### config.mk
export PLATFORM = ihp-sg13g2
export DESIGN_NAME = id_hazard_scoreboard
export DESIGN_NICKNAME = d
export VERILOG_FILES = /design/src/rtl/id_hazard_scoreboard.sv
export SDC_FILE = /design/constraint.sdc
export NUM_CORES = 1
export LEC_CHECK = 0
export ABC_CLOCK_PERIOD_IN_PS = 3900
export BUFFER_PORTS_ARGS = -buffer_cell sg13g2_buf_2
export CAP_MARGIN = 20
export CORE_UTILIZATION = 65
export CTS_BUF_LIST = sg13g2_buf_8
export CTS_CLUSTER_SIZE = 7
export DETAILED_ROUTE_END_ITERATION = 8
export GPL_TIMING_DRIVEN = 0
export PLACE_DENSITY = 0.86
export SYNTH_ARGS = -nofsm -noshare
export SYNTH_HDL_FRONTEND = slang
export SYNTH_SLANG_ARGS = --single-unit
### constraint.sdc
create_clock -name clk -period 3.9 [get_ports clk]
set_clock_uncertainty 0.15 [all_clocks]
set_input_delay 0.195 -clock clk [delete_from_list [all_inputs] [get_ports clk]]
set_output_delay 0.195 -clock clk [all_outputs]
set_load 0.05 [all_outputs]
### src/rtl/id_hazard_scoreboard.sv
// Decode-stage issue controller: per-register pending-write scoreboard for RAW/WAW
// hazards, a multi-cycle flush window after redirects, and a saturating stall counter.
module id_hazard_scoreboard #(
    parameter int PEND_W       = 2,
    parameter int FLUSH_CYCLES = 2,
    parameter int WB_BYPASS    = 1
) (
    input  logic        clk,
    input  logic        rst_n,
    input  logic        id_valid,
    input  logic [4:0]  id_rs,
    input  logic [4:0]  id_rt,
    input  logic        id_uses_rs,
    input  logic        id_uses_rt,
    input  logic [4:0]  id_dest,
    input  logic        id_regwrite,
    input  logic        wb_valid,
    input  logic [4:0]  wb_dest,
    input  logic        wb_regwrite,
    input  logic        redirect,
    output logic        stall,
    output logic        issue,
    output logic        flush,
    output logic [31:0] busy_vec,
    output logic [15:0] stall_cycles
);

    localparam logic [PEND_W-1:0] PEND_MAX = '1;
    localparam logic [PEND_W-1:0] PEND_ONE = PEND_W'(1);
    localparam logic              BYPASS   = (WB_BYPASS != 0);
    localparam int                CNT_W    = (FLUSH_CYCLES > 1) ? $clog2(FLUSH_CYCLES) : 1;
    localparam logic [CNT_W-1:0]  CNT_RELOAD = CNT_W'(FLUSH_CYCLES - 1);
    localparam logic [CNT_W-1:0]  CNT_ONE    = CNT_W'(1);

    typedef enum logic {IDLE, FLUSH} state_t;

    state_t            state, state_next;
    logic [CNT_W-1:0]  cnt, cnt_next;
    logic [PEND_W-1:0] pend [32];
    logic [31:0]       inc_vec, dec_vec;
    logic              rs_hit, rt_hit, waw_hit, hazard, flush_i;

    // Register 0 is never tracked, so bit 0 of both vectors stays low.
    always_comb begin
        dec_vec = '0;
        for (int i = 1; i < 32; i++) begin
            dec_vec[i] = wb_valid & wb_regwrite & (wb_dest == 5'(i));
        end
    end

    always_comb begin
        inc_vec = '0;
        for (int i = 1; i < 32; i++) begin
            inc_vec[i] = issue & id_regwrite & (id_dest == 5'(i));
        end
    end

    // With a write-through register file, retiring the last pending write unblocks readers now.
    always_comb begin
        rs_hit  = id_uses_rs && (id_rs != 5'd0) && (pend[id_rs] != '0)
                  && !(BYPASS && (pend[id_rs] == PEND_ONE) && dec_vec[id_rs]);
        rt_hit  = id_uses_rt && (id_rt != 5'd0) && (pend[id_rt] != '0)
                  && !(BYPASS && (pend[id_rt] == PEND_ONE) && dec_vec[id_rt]);
        waw_hit = id_regwrite && (id_dest != 5'd0) && (pend[id_dest] == PEND_MAX)
                  && !dec_vec[id_dest];
        hazard  = rs_hit | rt_hit | waw_hit;
    end

    always_comb begin
        flush_i = rst_n & (redirect | (state == FLUSH));
        flush   = flush_i;
        stall   = rst_n & id_valid & ~flush_i & hazard;
        issue   = rst_n & id_valid & ~flush_i & ~hazard;
    end

    always_comb begin
        busy_vec = '0;
        for (int i = 1; i < 32; i++) begin
            busy_vec[i] = (pend[i] != '0);
        end
    end

    always_comb begin
        state_next = state;
        cnt_next   = cnt;
        case (state)
            IDLE: begin
                if (redirect && (FLUSH_CYCLES > 1)) begin
                    state_next = FLUSH;
                    cnt_next   = CNT_RELOAD;
                end
            end
            FLUSH: begin
                if (redirect) begin
                    cnt_next = CNT_RELOAD;
                end else if (cnt == CNT_ONE) begin
                    state_next = IDLE;
                    cnt_next   = '0;
                end else begin
                    cnt_next = cnt - CNT_ONE;
                end
            end
            default: begin
                state_next = IDLE;
                cnt_next   = '0;
            end
        endcase
    end

    always_ff @(posedge clk or negedge rst_n) begin
        if (!rst_n) begin
            state <= IDLE;
            cnt   <= '0;
        end else begin
            state <= state_next;
            cnt   <= cnt_next;
        end
    end

    // Simultaneous inc and dec cancel; a dec on an empty counter is ignored.
    always_ff @(posedge clk or negedge rst_n) begin
        if (!rst_n) begin
            for (int i = 0; i < 32; i++) begin
                pend[i] <= '0;
            end
        end else begin
            for (int i = 0; i < 32; i++) begin
                if (inc_vec[i] && !dec_vec[i] && (pend[i] != PEND_MAX)) begin
                    pend[i] <= pend[i] + PEND_ONE;
                end else if (dec_vec[i] && !inc_vec[i] && (pend[i] != '0)) begin
                    pend[i] <= pend[i] - PEND_ONE;
                end
            end
        end
    end

    always_ff @(posedge clk or negedge rst_n) begin
        if (!rst_n) begin
            stall_cycles <= '0;
        end else if (stall && (stall_cycles != 16'hFFFF)) begin
            stall_cycles <= stall_cycles + 16'd1;
        end
    end

endmodule

# [After elaboration in Yosys (flattened, before gate mapping)]
# Cells that the tools add are included.
[totals] wordCells=633 regBits=80
[op_classes] bitwise=78 reduce_logical=268 n_addsub=64 order_cmp=6 eq_ne=98 muxes=85
[ops] cell="$eq A5 B5 Y1 const B" n=32
[ops] cell="$logic_and A1 B1 Y1" n=136
[ops] cell="$mux W2" n=68
[ops] cell="$reduce_bool A2 Y1" n=64
[ops] cell="$eq A5 B4 Y1 const B" n=16
[ops] cell="$and A1 B1 Y1" n=69
[ops] cell="$logic_not A1 Y1" n=65
[ops] cell="$ne A2 B2 Y1 const B" n=32
[ops] cell="$add A2 B1 Y2 const B" n=31
[ops] cell="$sub A2 B1 Y2 const B" n=31
[ops] cell="$eq A5 B3 Y1 const B" n=8
[ops] cell="$bmux W2 S5" n=3
[ops] cell="$eq A5 B2 Y1 const B" n=4
[ops] cell="$ge A6 B6 Y1 const B" n=3
[ops] cell="$lt A5 B6 Y1 const B" n=3
[ops] cell="$not A5 Y6" n=3
[ops] cell="$add A16 B1 Y16 const B" n=1
[ops] cell="$ne A16 B16 Y1 const B" n=1
[ops] cell="$bmux W1 S5" n=3
[ops] cell="$reduce_bool A5 Y1" n=3
[ops] cell="$eq A5 B1 Y1 const B" n=2
[ops] cell="$mux W1" n=9
[ops] cell="$eq A2 B1 Y1 const B" n=2
[ops] cell="$pmux W1 S2" n=2
[ops] cell="other kinds (4)" n=8

# [Logic depth before layout (Yosys ltp)]
# Gate-level depths: netlist (run 1).
[logic_depth] ltp_word=19 ltp_mapped=16 mapped_depth_nobuf=9

# [Worst setup path after synthesis (run 1)]
# Ideal clock, no wire load.
[synth_timing] path_type="input port to output port" from="input id_dest[0]" to="output issue" path_slack_ns=1.751 path_buffers=5 t_arrival_ns=1.804 cell_stages=12 path_cell_list="buf_4 -> buf_4 -> buf_4 -> mux4_1 -> a22oi_1 -> a22oi_1 -> and4_1 -> or3_1 -> a21oi_1 -> buf_8 -> buf_8 -> nor2b_1"
[synth_between] elab_chain_cells=10 word_cells_on_any_way=15
[synth_rtl] element="from (decl)" line_no="15" rtl="input logic [4:0] id_dest,"
[synth_rtl] element="$not A5 Y6 (not written as such)" line_no="64" rtl="waw_hit = id_regwrite && (id_dest != 5'd0) && (pend[id_dest] == PEND_MAX)"
[synth_rtl] element="$bmux W2 S5" line_no="64"
[synth_rtl] element="$mux W2 (not written as such) (2 in series)" line_no="64"
[synth_rtl] element="$eq A2 B2 Y1" line_no="64"
[synth_rtl] element="$logic_and A1 B1 Y1" line_no="64"
[synth_rtl] element="$logic_and A1 B1 Y1 (*)" line_no="65" rtl="&& !dec_vec[id_dest];"
[synth_rtl] element="$or A1 B1 Y1 (*)" line_no="66" rtl="hazard = rs_hit | rt_hit | waw_hit;"
[synth_rtl] element="$not A1 Y1 (*)" line_no="73" rtl="issue = rst_n & id_valid & ~flush_i & ~hazard;"
[synth_rtl] element="$and A1 B1 Y1 (*)" line_no="73"
[synth_rtl] element="to (decl)" line_no="22" rtl="output logic issue,"
# Every way passes the cells marked *; elsewhere a longest branch is shown, timed or not. The select of a mux whose other input is x is not followed.

# [Worst setup path in the final report (run 1)]
# Same ends and word-level chain as after synthesis.

==> flow_summary.yaml, run 1 <==
status:
  outcome: "complete, but fails checks"
  violations: "max-fanout violations"
setup_path:
  worst-path-max-fanout: 8
  reg2regPathDepth: 16
  cp-start-kind: "primary input"
  regToRegStartpoint: "pend[8]$_DFFE_PN0P_"
  rrSetupSlack_ns: 1.20
  timing_worst_setup_path_type: "in -> out"
  endpoint_kind: "output pin"
  cp_data_required_time_ns: 3.56
  crit_path_start: "id_dest[0]"
  worstReg2RegEnd: "pend[49]$_DFFE_PN0P_"
  arrival_ns: 2.96
floorplanning:
  total_die_area_mm2: 0.0343
  fp.coreArea_mm2: 0.0221
  tapCellCount: 0
  fp.dieW_um: 185
  die_h_um: 185
  ios: 80
  floorplan.initialDensity: 0.664
  std_cell_rows: 39
timing:
  report.final.setup_viol: 0
  timing_worst_slew_pin_value_ns: 0.419
  finalHoldViolations: 0
  slew-limit-headroom: 0.833
  timing.fmax_ghz: 0.303
  hold_slack_ns: 0.125
  grt_setup_unrepaired: "no"
  fin_setup_tns_ns: 0
  period_share: 0.846
  final_period_minus_worst_setup_slack_ns: 3.30
  finalMaxSlewViolations: 0
  fanout_violations: 1
final_layout:
  final_net_count: 1279
  antenna_cells: 0
  drive_above_1_share: 0.133
  area_growth_from_synthesis_to_layout_pct: 12.1
yosys:
  synth_ff_type: "dfrbpq_1"
  synth_fp_nets: 1088
  yosysWarningCount: 1
  post_synth_num_cell_types: 39
  post_synth_inst_count: 1059
  synth_top_cell_area_share: 0.267
  synth-seq-area-share: 0.267
  synth_top_cells_by_area: "dfrbpq_1, mux4_1, nand3_1, nand4_1, buf_1"
  post_synthesis_sequential_element_count: 80
  synthDominantAreaCellType: "dfrbpq_1"
  synth.cell_area_mm2: 0.0147
  synthesis.area_per_instance_um2: 13.8
power:
  leakage_nw: 448
  worst_ir_drop_vdd_mv: 3.21
  switching_share_of_total_power: 0.229
  p_seq_frac: 0.549
  pwr_density_cell_mw_per_mm2: 127
  cellInternalPower_mw: 1.61
  switching_power_mw: 0.480
  share_comb_of_total_power: 0.190
  design_power_total_mw: 2.10
  clockPowerShare: 0.262
job:
  cap_violations: 0
global_routing:
  number_of_global_route_vias_before_repair: 8709
  globalRouteTotalUtil: 0.160
  antenna_found_initial: 0
  grt_max_degree: 17
  grt.overflow.total: 0
  global_route_wire_length_before_repair_um: 61800
routing:
  firstDrtPassIters: 5
  post_drt_via_cell_ratio: 7.52
  routed_wl_um: 40800
  detailroute.via_count: 9387
  ant_nets: 0
  routed_wire_length_per_instance_um: 32.7
  dr_iter_0_viols: 984
  post-route-drc-count: 0
hold_path:
  whs_endpoint: "pend[39]$_DFFE_PN0P_"
  min_delay_path_depth: 4
  holdCritStartpoint: "id_dest[4]"
  hp-class: "in -> reg"
placed_design:
  io_buffer_count: 67
  place_congestion: 0.585
  hpwl_um: 32600
clock_network:
  numClockSinks: 80
  cts_buffer_depth: 2
  cts.reportedPaths.clkPinSlew_ns: 0.03
  cts_max_level: 4
  clock_tree.root_cell: "buf_8"
  cts_tree: "built"
  clk-insertion-delay-late_ns: 0.24
  number_of_buffers_created_by_cts: 17
-- critical path: stages --
cell	delay, ns
buf_4	0.10
buf_4	0.11
buf_1	0.26
buf_4	0.20
buf_1	0.28
mux4_1	0.33
a22oi_1	0.08
a22oi_1	0.09
and4_1	0.13
or3_1	0.16
a21oi_1	0.11
buf_8	0.11
buf_1	0.19
buf_8	0.13
buf_1	0.17
nor2b_1	0.14
buf_2	0.16
-- layout by cell type (no fill, tap or decap), types with 11 or more instances in the layout --
master    Yosys  routed
o21ai_1      47      47
a21oi_1      11      11
inv_1        34      34
buf_8        16      33
or3_1        11      11
nor3_1       44      44
nand3b_1     54      54
buf_4        26      26
dfrbpq_1     80      80
nand2b_1     20      20
or2_1        38      38
nand3_1     119     119
a22oi_1      44      44
or4_1        11      11
buf_1        96     200
mux2_1       16      16
a221oi_1     15      15
buf_2        23      90
nor2_1       64      64
nand2_1      66      66
nor2b_1      19      19
mux4_1       31      31
nand4_1      92      92
xor2_1       14      14
-- synthesized netlist by cell type (34+ instances only) --
cell and number:
a22oi_1 44, buf_1 96, dfrbpq_1 80, inv_1 34
nand2_1 66, nand3_1 119, nand3b_1 54, nand4_1 92
nor2_1 64, nor3_1 44, o21ai_1 47, or2_1 38
-- state kept, by name, summed over array words and instances (netlist names) --
name,flops
cnt,1
state,1
pend,62
stall_cycles,16
-- layout make-up --
class / count / area (µm²)
Buffer: 162 / 1710
Clock buffer: 17 / 401
Fill cell: 1037 / 5640
Inverter: 34 / 185
Multi-Input combinational cell: 782 / 8840
Sequential cell: 80 / 3920
Tie cell: 1 / 7.26
Timing Repair Buffer: 172 / 1380
-- timing repair --
item / in CTS / in global routing
hold buffers: 1 / 0
setup buffers: 0 / 0
gates resized for setup: 0 / 0
hold endpoints to repair: 2 / 0
-- power by group through the flow --
stage          clock network, mW  logic [mW]  registers [mW]
2_1_floorplan                  0       0.244            1.18
5_1_grt                    0.583       0.417            1.15
4_1_cts                    0.550       0.388            1.15
6_report                   0.548       0.397            1.15
3_3_place_gp                   0       0.358            1.16
3_5_place_dp                   0       0.386            1.16
-- routing by layer --
metal / up-vias / routed length, µm / GRT usage / share of wire
Metal1: 4294 / - / - / -
Metal2: 4271 / 17100 / 0.380 / 0.42
Metal3: 776 / 18000 / 0.252 / 0.44
Metal4: 46 / 5280 / 0.0221 / 0.13
Metal5: - / 402 / 0.000520 / 0.0098
-- worst max path at each step --
stage	endpoint	depth (start not counted)
2_1_floorplan	issue	12
3_3_place_gp	pend[6]$_DFFE_PN0P_	9
3_5_place_dp	pend[25]$_DFFE_PN0P_	17
4_1_cts	issue	17
5_1_grt	issue	17
6_report	issue	17
-- stage by stage --
step / area (µm²) / setup slack (ns) / utilization / cells
detailed placement: 16000 / 0.652 / 0.726 / 1230
global route: 16400 / 0.489 / 0.745 / 1248
global placement: 15300 / 1.11 / 0.692 / 1126
CTS: 16400 / 0.656 / 0.745 / 1248
floorplan: 14700 / 1.75 / - / 1059
finish: 16400 / 0.600 / 0.745 / 1248
-- kinds of logic after synthesis --
logic type / Yosys count / share of synthesized area
XOR/XNOR: 22 / 0.0218
flip-flops: 80 / 0.267
AO/OA/AOI/OAI: 130 / 0.0949
buffers and inverters: 196 / 0.129
AND/OR/NAND/NOR: 583 / 0.386
other: 1 / 0.000495
multiplexers: 47 / 0.100
Power figures use the tool's default switching activity.
==> run 2: changes to the inputs <==
ABC_CLOCK_PERIOD_IN_PS = 2750   (was 3900)
CORE_UTILIZATION = 57   (was 65)
PLACE_DENSITY = 0.8   (was 0.86)
clock period = 2.75 ns   (was 3.9 ns; I/O delays follow)
==> flow_summary.yaml, run 2 (synthesized netlist as in run 1, its figures left out) <==
setup_path:
  arrival_ns: 2.34
  crit_cells: 18
  crit_chain: "buf_2 -> buf_8 -> buf_2 -> nand2b_1 -> buf_4 -> buf_2 -> or4_1 -> a21oi_1 -> a21oi_1 -> nor4_2 -> nor3_2 -> a21oi_1 -> buf_8 -> buf_2 -> buf_8 -> buf_2 -> nor2b_2 -> buf_8"
  critical_path.slowest_cell: "or4_1"
  timing_worst_setup_path_type: "in -> out"
  critical-path-top-cell-by-count: "buf_2"
  path_delay_family: "buffers and inverters"
  worstPathBufferInverterCount: 10
  endpoint: "issue"
  crit_path_start: "wb_dest[3]"
  worstReg2RegEnd: "pend[17]$_DFFE_PN0P_"
  reg2regPathDepth: 15
  endpoint_kind: "output pin"
  rrSetupSlack_ns: 0.17
  worst-path-max-fanout: 8
  regToRegStartpoint: "pend[15]$_DFFE_PN0P_"
  critical_path.max_stage_delay_ns: 0.24
  cp_data_required_time_ns: 2.46
  cp-start-kind: "primary input"
power:
  clockPowerShare: 0.262
  switching_share_of_total_power: 0.230
  leakage_nw: 638
  design_power_total_mw: 2.99
  share_comb_of_total_power: 0.192
  pwr_density_cell_mw_per_mm2: 180
  cellInternalPower_mw: 2.30
  switching_power_mw: 0.687
  worst_ir_drop_vdd_mv: 6.74
  p_seq_frac: 0.546
timing:
  finalMaxSlewViolations: 0
  slew-limit-headroom: 0.824
  fanout_violations: 1
  timing.fmax_ghz: 0.380
  finalHoldViolations: 0
  final_period_minus_worst_setup_slack_ns: 2.63
  period_share: 0.956
  timing_worst_slew_pin_value_ns: 0.442
  fin_setup_tns_ns: 0
  report.final.setup_viol: 0
final_layout:
  antenna_cells: 0
  stdcell_count: 1255
  drive_above_1_share: 0.159
  layout.cells.most_common: "buf_1"
  biggestRegsByFlops: "pend x62, stall_cycles x16"
  max_flop_register: "pend"
  commonest_cells_after_routing_fill_and_taps_aside: "buf_1, nand3_1, buf_2"
  final_net_count: 1286
  num-fill-cells: 1334
  fin_util: 0.655
  area_growth_from_synthesis_to_layout_pct: 13.3
  largest_reg_flops: 62
floorplanning:
  die_h_um: 195
  std_cell_rows: 42
  fp.dieW_um: 195
  floorplan.initialDensity: 0.578
  fp.coreArea_mm2: 0.0254
  total_die_area_mm2: 0.0382
  tapCellCount: 0
  ios: 80
hold_path:
  hp-class: "in -> reg"
  min_delay_path_depth: 4
routing:
  routed_wire_length_per_instance_um: 32.6
  ant_nets: 0
  dr_iter_0_viols: 1114
  detailroute.via_count: 9313
  routed_wl_um: 40900
  post-route-drc-count: 0
  firstDrtPassIters: 5
  post_drt_via_cell_ratio: 7.42
clock_network:
  clk-insertion-delay-late_ns: 0.24
  cts.reportedPaths.clkPinSlew_ns: 0.03
  clock_tree.root_cell: "buf_8"
  cts_max_level: 4
  numClockSinks: 80
  cts_tree: "built"
  number_of_buffers_created_by_cts: 17
  cts_buffer_depth: 2
placed_design:
  hpwl_um: 32600
  place.detailed.instances: 1231
  io_buffer_count: 67
  place_congestion: 0.534
job:
  cap_violations: 0
global_routing:
  globalRouteTotalUtil: 0.141
  antenna_found_initial: 0
  grt_max_degree: 17
  grt.overflow.total: 0
  global_route_wire_length_before_repair_um: 62000
  number_of_global_route_vias_before_repair: 8625
status:
  violations: "max-fanout violations"
  outcome: "complete, but fails checks"
## run 2: changes by cell type in the layout (fill, tap and decap cells not counted), moves of 2 or more
| cell | before | now |
|---|---|---|
| nor2b_2 | 3 | 5 |
| buf_2 | 90 | 114 |
| nor2b_1 | 19 | 17 |
| nor3_2 | 4 | 6 |
| buf_4 | 26 | 29 |
| nor3_1 | 44 | 42 |
| buf_1 | 200 | 179 |
## run 2: worst min-delay path by stage
stage / startpoint / to / slack, ns
finish: id_dest[4] / pend[39]$_DFFE_PN0P_ / 0.05
global route: id_dest[4] / pend[39]$_DFFE_PN0P_ / 0.03
CTS: id_dest[4] / pend[39]$_DFFE_PN0P_ / 0.04
detailed placement: stall_cycles[11]$_DFFE_PN0P_ / stall_cycles[11]$_DFFE_PN0P_ / 0.14
global placement: stall_cycles[3]$_DFFE_PN0P_ / stall_cycles[3]$_DFFE_PN0P_ / 0.13
floorplan: rst_n / cnt$_DFFE_PN0P_ / 0.08
## run 2: area by class of cell
cell class,instances,area (µm²),area share
inverter,34,185,0.0111
timing repair buffer,184,1550,0.0932
multi-input combinational,782,8880,0.535
tie,1,7.26,0.000437
buffer,157,1670,0.101
sequential,80,3920,0.236
clock buffer,17,401,0.0241
## run 2: power by group through the flow
stage,Sequential (mW),Combinational (mW),Clock (mW)
final,1.63,0.572,0.782
after global placement,1.65,0.508,0
after detailed placement,1.65,0.548,0
after global routing,1.63,0.602,0.833
after floorplan,1.67,0.345,0
after CTS,1.63,0.553,0.788
## run 2: metal layers
metal | wire length (µm) | GRT usage | part of all wire | vias to the layer above
Metal2 | 18200 | 0.345 | 0.44 | 4268
Metal4 | 4300 | 0.00869 | 0.10 | 35
Metal5 | 248 | 0 | 0.0061 | -
Metal3 | 18200 | 0.225 | 0.44 | 702
Metal1 | - | - | - | 4308
## run 2: metrics by stage
stage          hold WS (ns)  worst slack (ns)  area (µm²)
6_report             0.0539             0.121       16600
5_1_grt              0.0253          -0.00744       16600
4_1_cts              0.0368           0.00830       16500
3_5_place_dp          0.139            -0.403       16000
3_3_place_gp          0.126            0.0134       15300
2_1_floorplan        0.0843             0.716       14700
## run 2: worst register-to-register path, stage delays in order (launching register included)
cell and delay (ns):
dfrbpq_1 0.16, buf_1 0.14, mux4_1 0.22, mux2_1 0.16, nor3_1 0.10, a21o_1 0.13
a221oi_1 0.15, buf_2 0.13, or3_1 0.14, a21oi_2 0.10, buf_8 0.10, buf_2 0.16
buf_4 0.14, buf_1 0.25, nand3_1 0.15, nand3_1 0.06
## run 2: timing repair
action / 4_1_cts / 5_1_grt
hold endpoints to repair: 2 / 0
hold buffers: 1 / 0
pin swaps: 3 / 6
setup buffers: 3 / 8
setup endpoints to repair: 43 / 42
resized for setup: 11 / 27
==> run 3: changes to the inputs <==
SETUP_SLACK_MARGIN = 0.4   (was unset)
==> flow_summary.yaml, run 3 (synthesized netlist as in run 1, its figures left out) <==
timing:
  slew-limit-headroom: 0.815
  fanout_violations: 1
  fin_ws_ns: 0.384
  timing_worst_slew_pin_value_ns: 0.464
  finalHoldViolations: 0
  period_share: 0.860
  finalMaxSlewViolations: 0
  grt_setup_unrepaired: "yes"
  final_period_minus_worst_setup_slack_ns: 2.37
  timing.fmax_ghz: 0.423
  fin_setup_tns_ns: 0
  report.final.setup_viol: 0
routing:
  post-route-drc-count: 0
  metal2_length_um: 18500
  routed_wire_length_per_instance_um: 32.8
  firstDrtPassIters: 5
  ant_nets: 0
  dr_wl_metal3_um: 18400
  detailroute.via_count: 9562
  dr_iter_0_viols: 1144
  post_drt_via_cell_ratio: 7.42
  dr_wl_metal4_um: 5040
  routed_wl_um: 42200
setup_path:
  critical_path.slowest_cell: "or3_1"
  cp_data_required_time_ns: 2.46
  rrSetupSlack_ns: 0.47
  worst-path-max-fanout: 8
  endpoint_kind: "output pin"
  cp-start-kind: "primary input"
  path_delay_family: "buffers and inverters"
  reg2regPathDepth: 18
  arrival_ns: 2.08
  worstPathBufferInverterCount: 10
  regToRegStartpoint: "pend[36]$_DFFE_PN0P_"
  critical_path.max_stage_delay_ns: 0.17
  crit_chain: "buf_2 -> buf_4 -> buf_2 -> buf_4 -> buf_4 -> nor2b_1 -> a22oi_1 -> nor3_1 -> o21ai_1 -> and4_2 -> or3_1 -> a21oi_2 -> buf_8 -> buf_16 -> buf_16 -> buf_16 -> nor2b_2 -> buf_8"
  timing_worst_setup_path_type: "in -> out"
  worstReg2RegEnd: "pend[18]$_DFFE_PN0P_"
clock_network:
  cts_max_level: 4
  clk-insertion-delay-late_ns: 0.24
  cts_buffer_depth: 2
  cts_tree: "built"
  number_of_buffers_created_by_cts: 17
  clock_tree.root_cell: "buf_8"
  numClockSinks: 80
  cts.reportedPaths.clkPinSlew_ns: 0.03
placed_design:
  io_buffer_count: 67
  pre_cts_ws_ns: -0.403
  place.detailed.instances: 1231
  place_congestion: 0.534
  hpwl_um: 32600
global_routing:
  globalRouteTotalUtil: 0.143
  metal4_usage: 0.0115
  globalRoutemetal2Util: 0.348
  number_of_global_route_vias_before_repair: 8728
  top_usage_layer: "Metal2"
  global_route_wire_length_before_repair_um: 62800
  grt.overflow.total: 0
  antenna_found_initial: 0
  grt_max_degree: 17
  metal3_layer_usage_reported_by_global_route: 0.226
final_layout:
  biggestRegsByFlops: "pend x62, stall_cycles x16"
  commonest_cells_after_routing_fill_and_taps_aside: "buf_1, buf_2, nand3_1"
  largest_reg_flops: 62
  layout.cells.most_common: "buf_1"
  area_growth_from_synthesis_to_layout_pct: 20.4
  max_flop_register: "pend"
  stdcell_count: 1289
  final_net_count: 1320
  antenna_cells: 0
  drive_above_1_share: 0.201
floorplanning:
  ios: 80
  fp.coreArea_mm2: 0.0254
  die_h_um: 195
  std_cell_rows: 42
  total_die_area_mm2: 0.0382
  tapCellCount: 0
  fp.dieW_um: 195
  floorplan.initialDensity: 0.578
power:
  leakage_nw: 610
  design_power_total_mw: 3.07
  worst_ir_drop_vdd_mv: 6.32
  pwr_density_cell_mw_per_mm2: 174
hold_path:
  hp-class: "in -> reg"
  holdCritStartpoint: "id_dest[4]"
  min_delay_path_depth: 4
  whs_endpoint: "pend[39]$_DFFE_PN0P_"
status:
  violations: "max-fanout violations"
  outcome: "complete, but fails checks"
job:
  cap_violations: 0
==> run 3: changes by cell type in the layout (fill, tap and decap cells not counted), sizes merged <==
| cell | change |
|---|---|
| buf | +34 |
==> run 3: area by class of cell <==
cell class	instances	area, µm²
inverters	34	185
flip-flops and latches	80	3920
plain buffers	162	1890
tie cells	1	7.26
repair buffers	213	2350
clock buffers	17	401
multi-input cells	782	8900
fillers	1234	7730
==> run 3: routing by layer <==
layer,share of wire,up-vias
Metal5,0.0088,-
Metal4,0.12,46
Metal3,0.43,777
Metal2,0.44,4363
Metal1,-,4376
==> run 3: how the worst max path moves through the flow <==
stage	start	end	slack, ns	cells after the start
after global placement	rst_n	pend[6]$_DFFE_PN0P_	0.01	9
after detailed placement	id_dest[0]	pend[17]$_DFFE_PN0P_	-0.40	17
final	id_dest[1]	issue	0.38	18
after CTS	pend[29]$_DFFE_PN0P_	issue	0.39	14
after floorplan	id_dest[0]	issue	0.72	12
after global routing	pend[8]$_DFFE_PN0P_	issue	0.30	16
==> run 3: worst min-delay path: stages <==
cell	delay (ns)
buf_2	0.07
nor2_1	0.09
nand4_1	0.06
a22oi_1	0.05
==> run 3: report_power, final <==
part           switching, mW  internal (mW)
clock                  0.331          0.450
sequential            0.0200           1.61
combinational          0.354          0.301
==> run 3: timing repair <==
item                                    4_1_cts  5_1_grt
hold buffers                                  1        0
pin swaps                                    12       23
hold endpoints to repair                      2        0
setup buffers                                16       24
endpoints found under the setup margin       73       55
gates resized for setup                     103       71
==> run 3: stage by stage <==
step / hold slack (ns) / utilization / area [µm²]
final: 0.0614 / 0.695 / 17600
after global routing: 0.0234 / 0.695 / 17600
after CTS: 0.0368 / 0.668 / 17000
after detailed placement: 0.139 / 0.632 / 16000
after global placement: 0.126 / 0.602 / 15300
after floorplan: 0.0843 / - / 14700
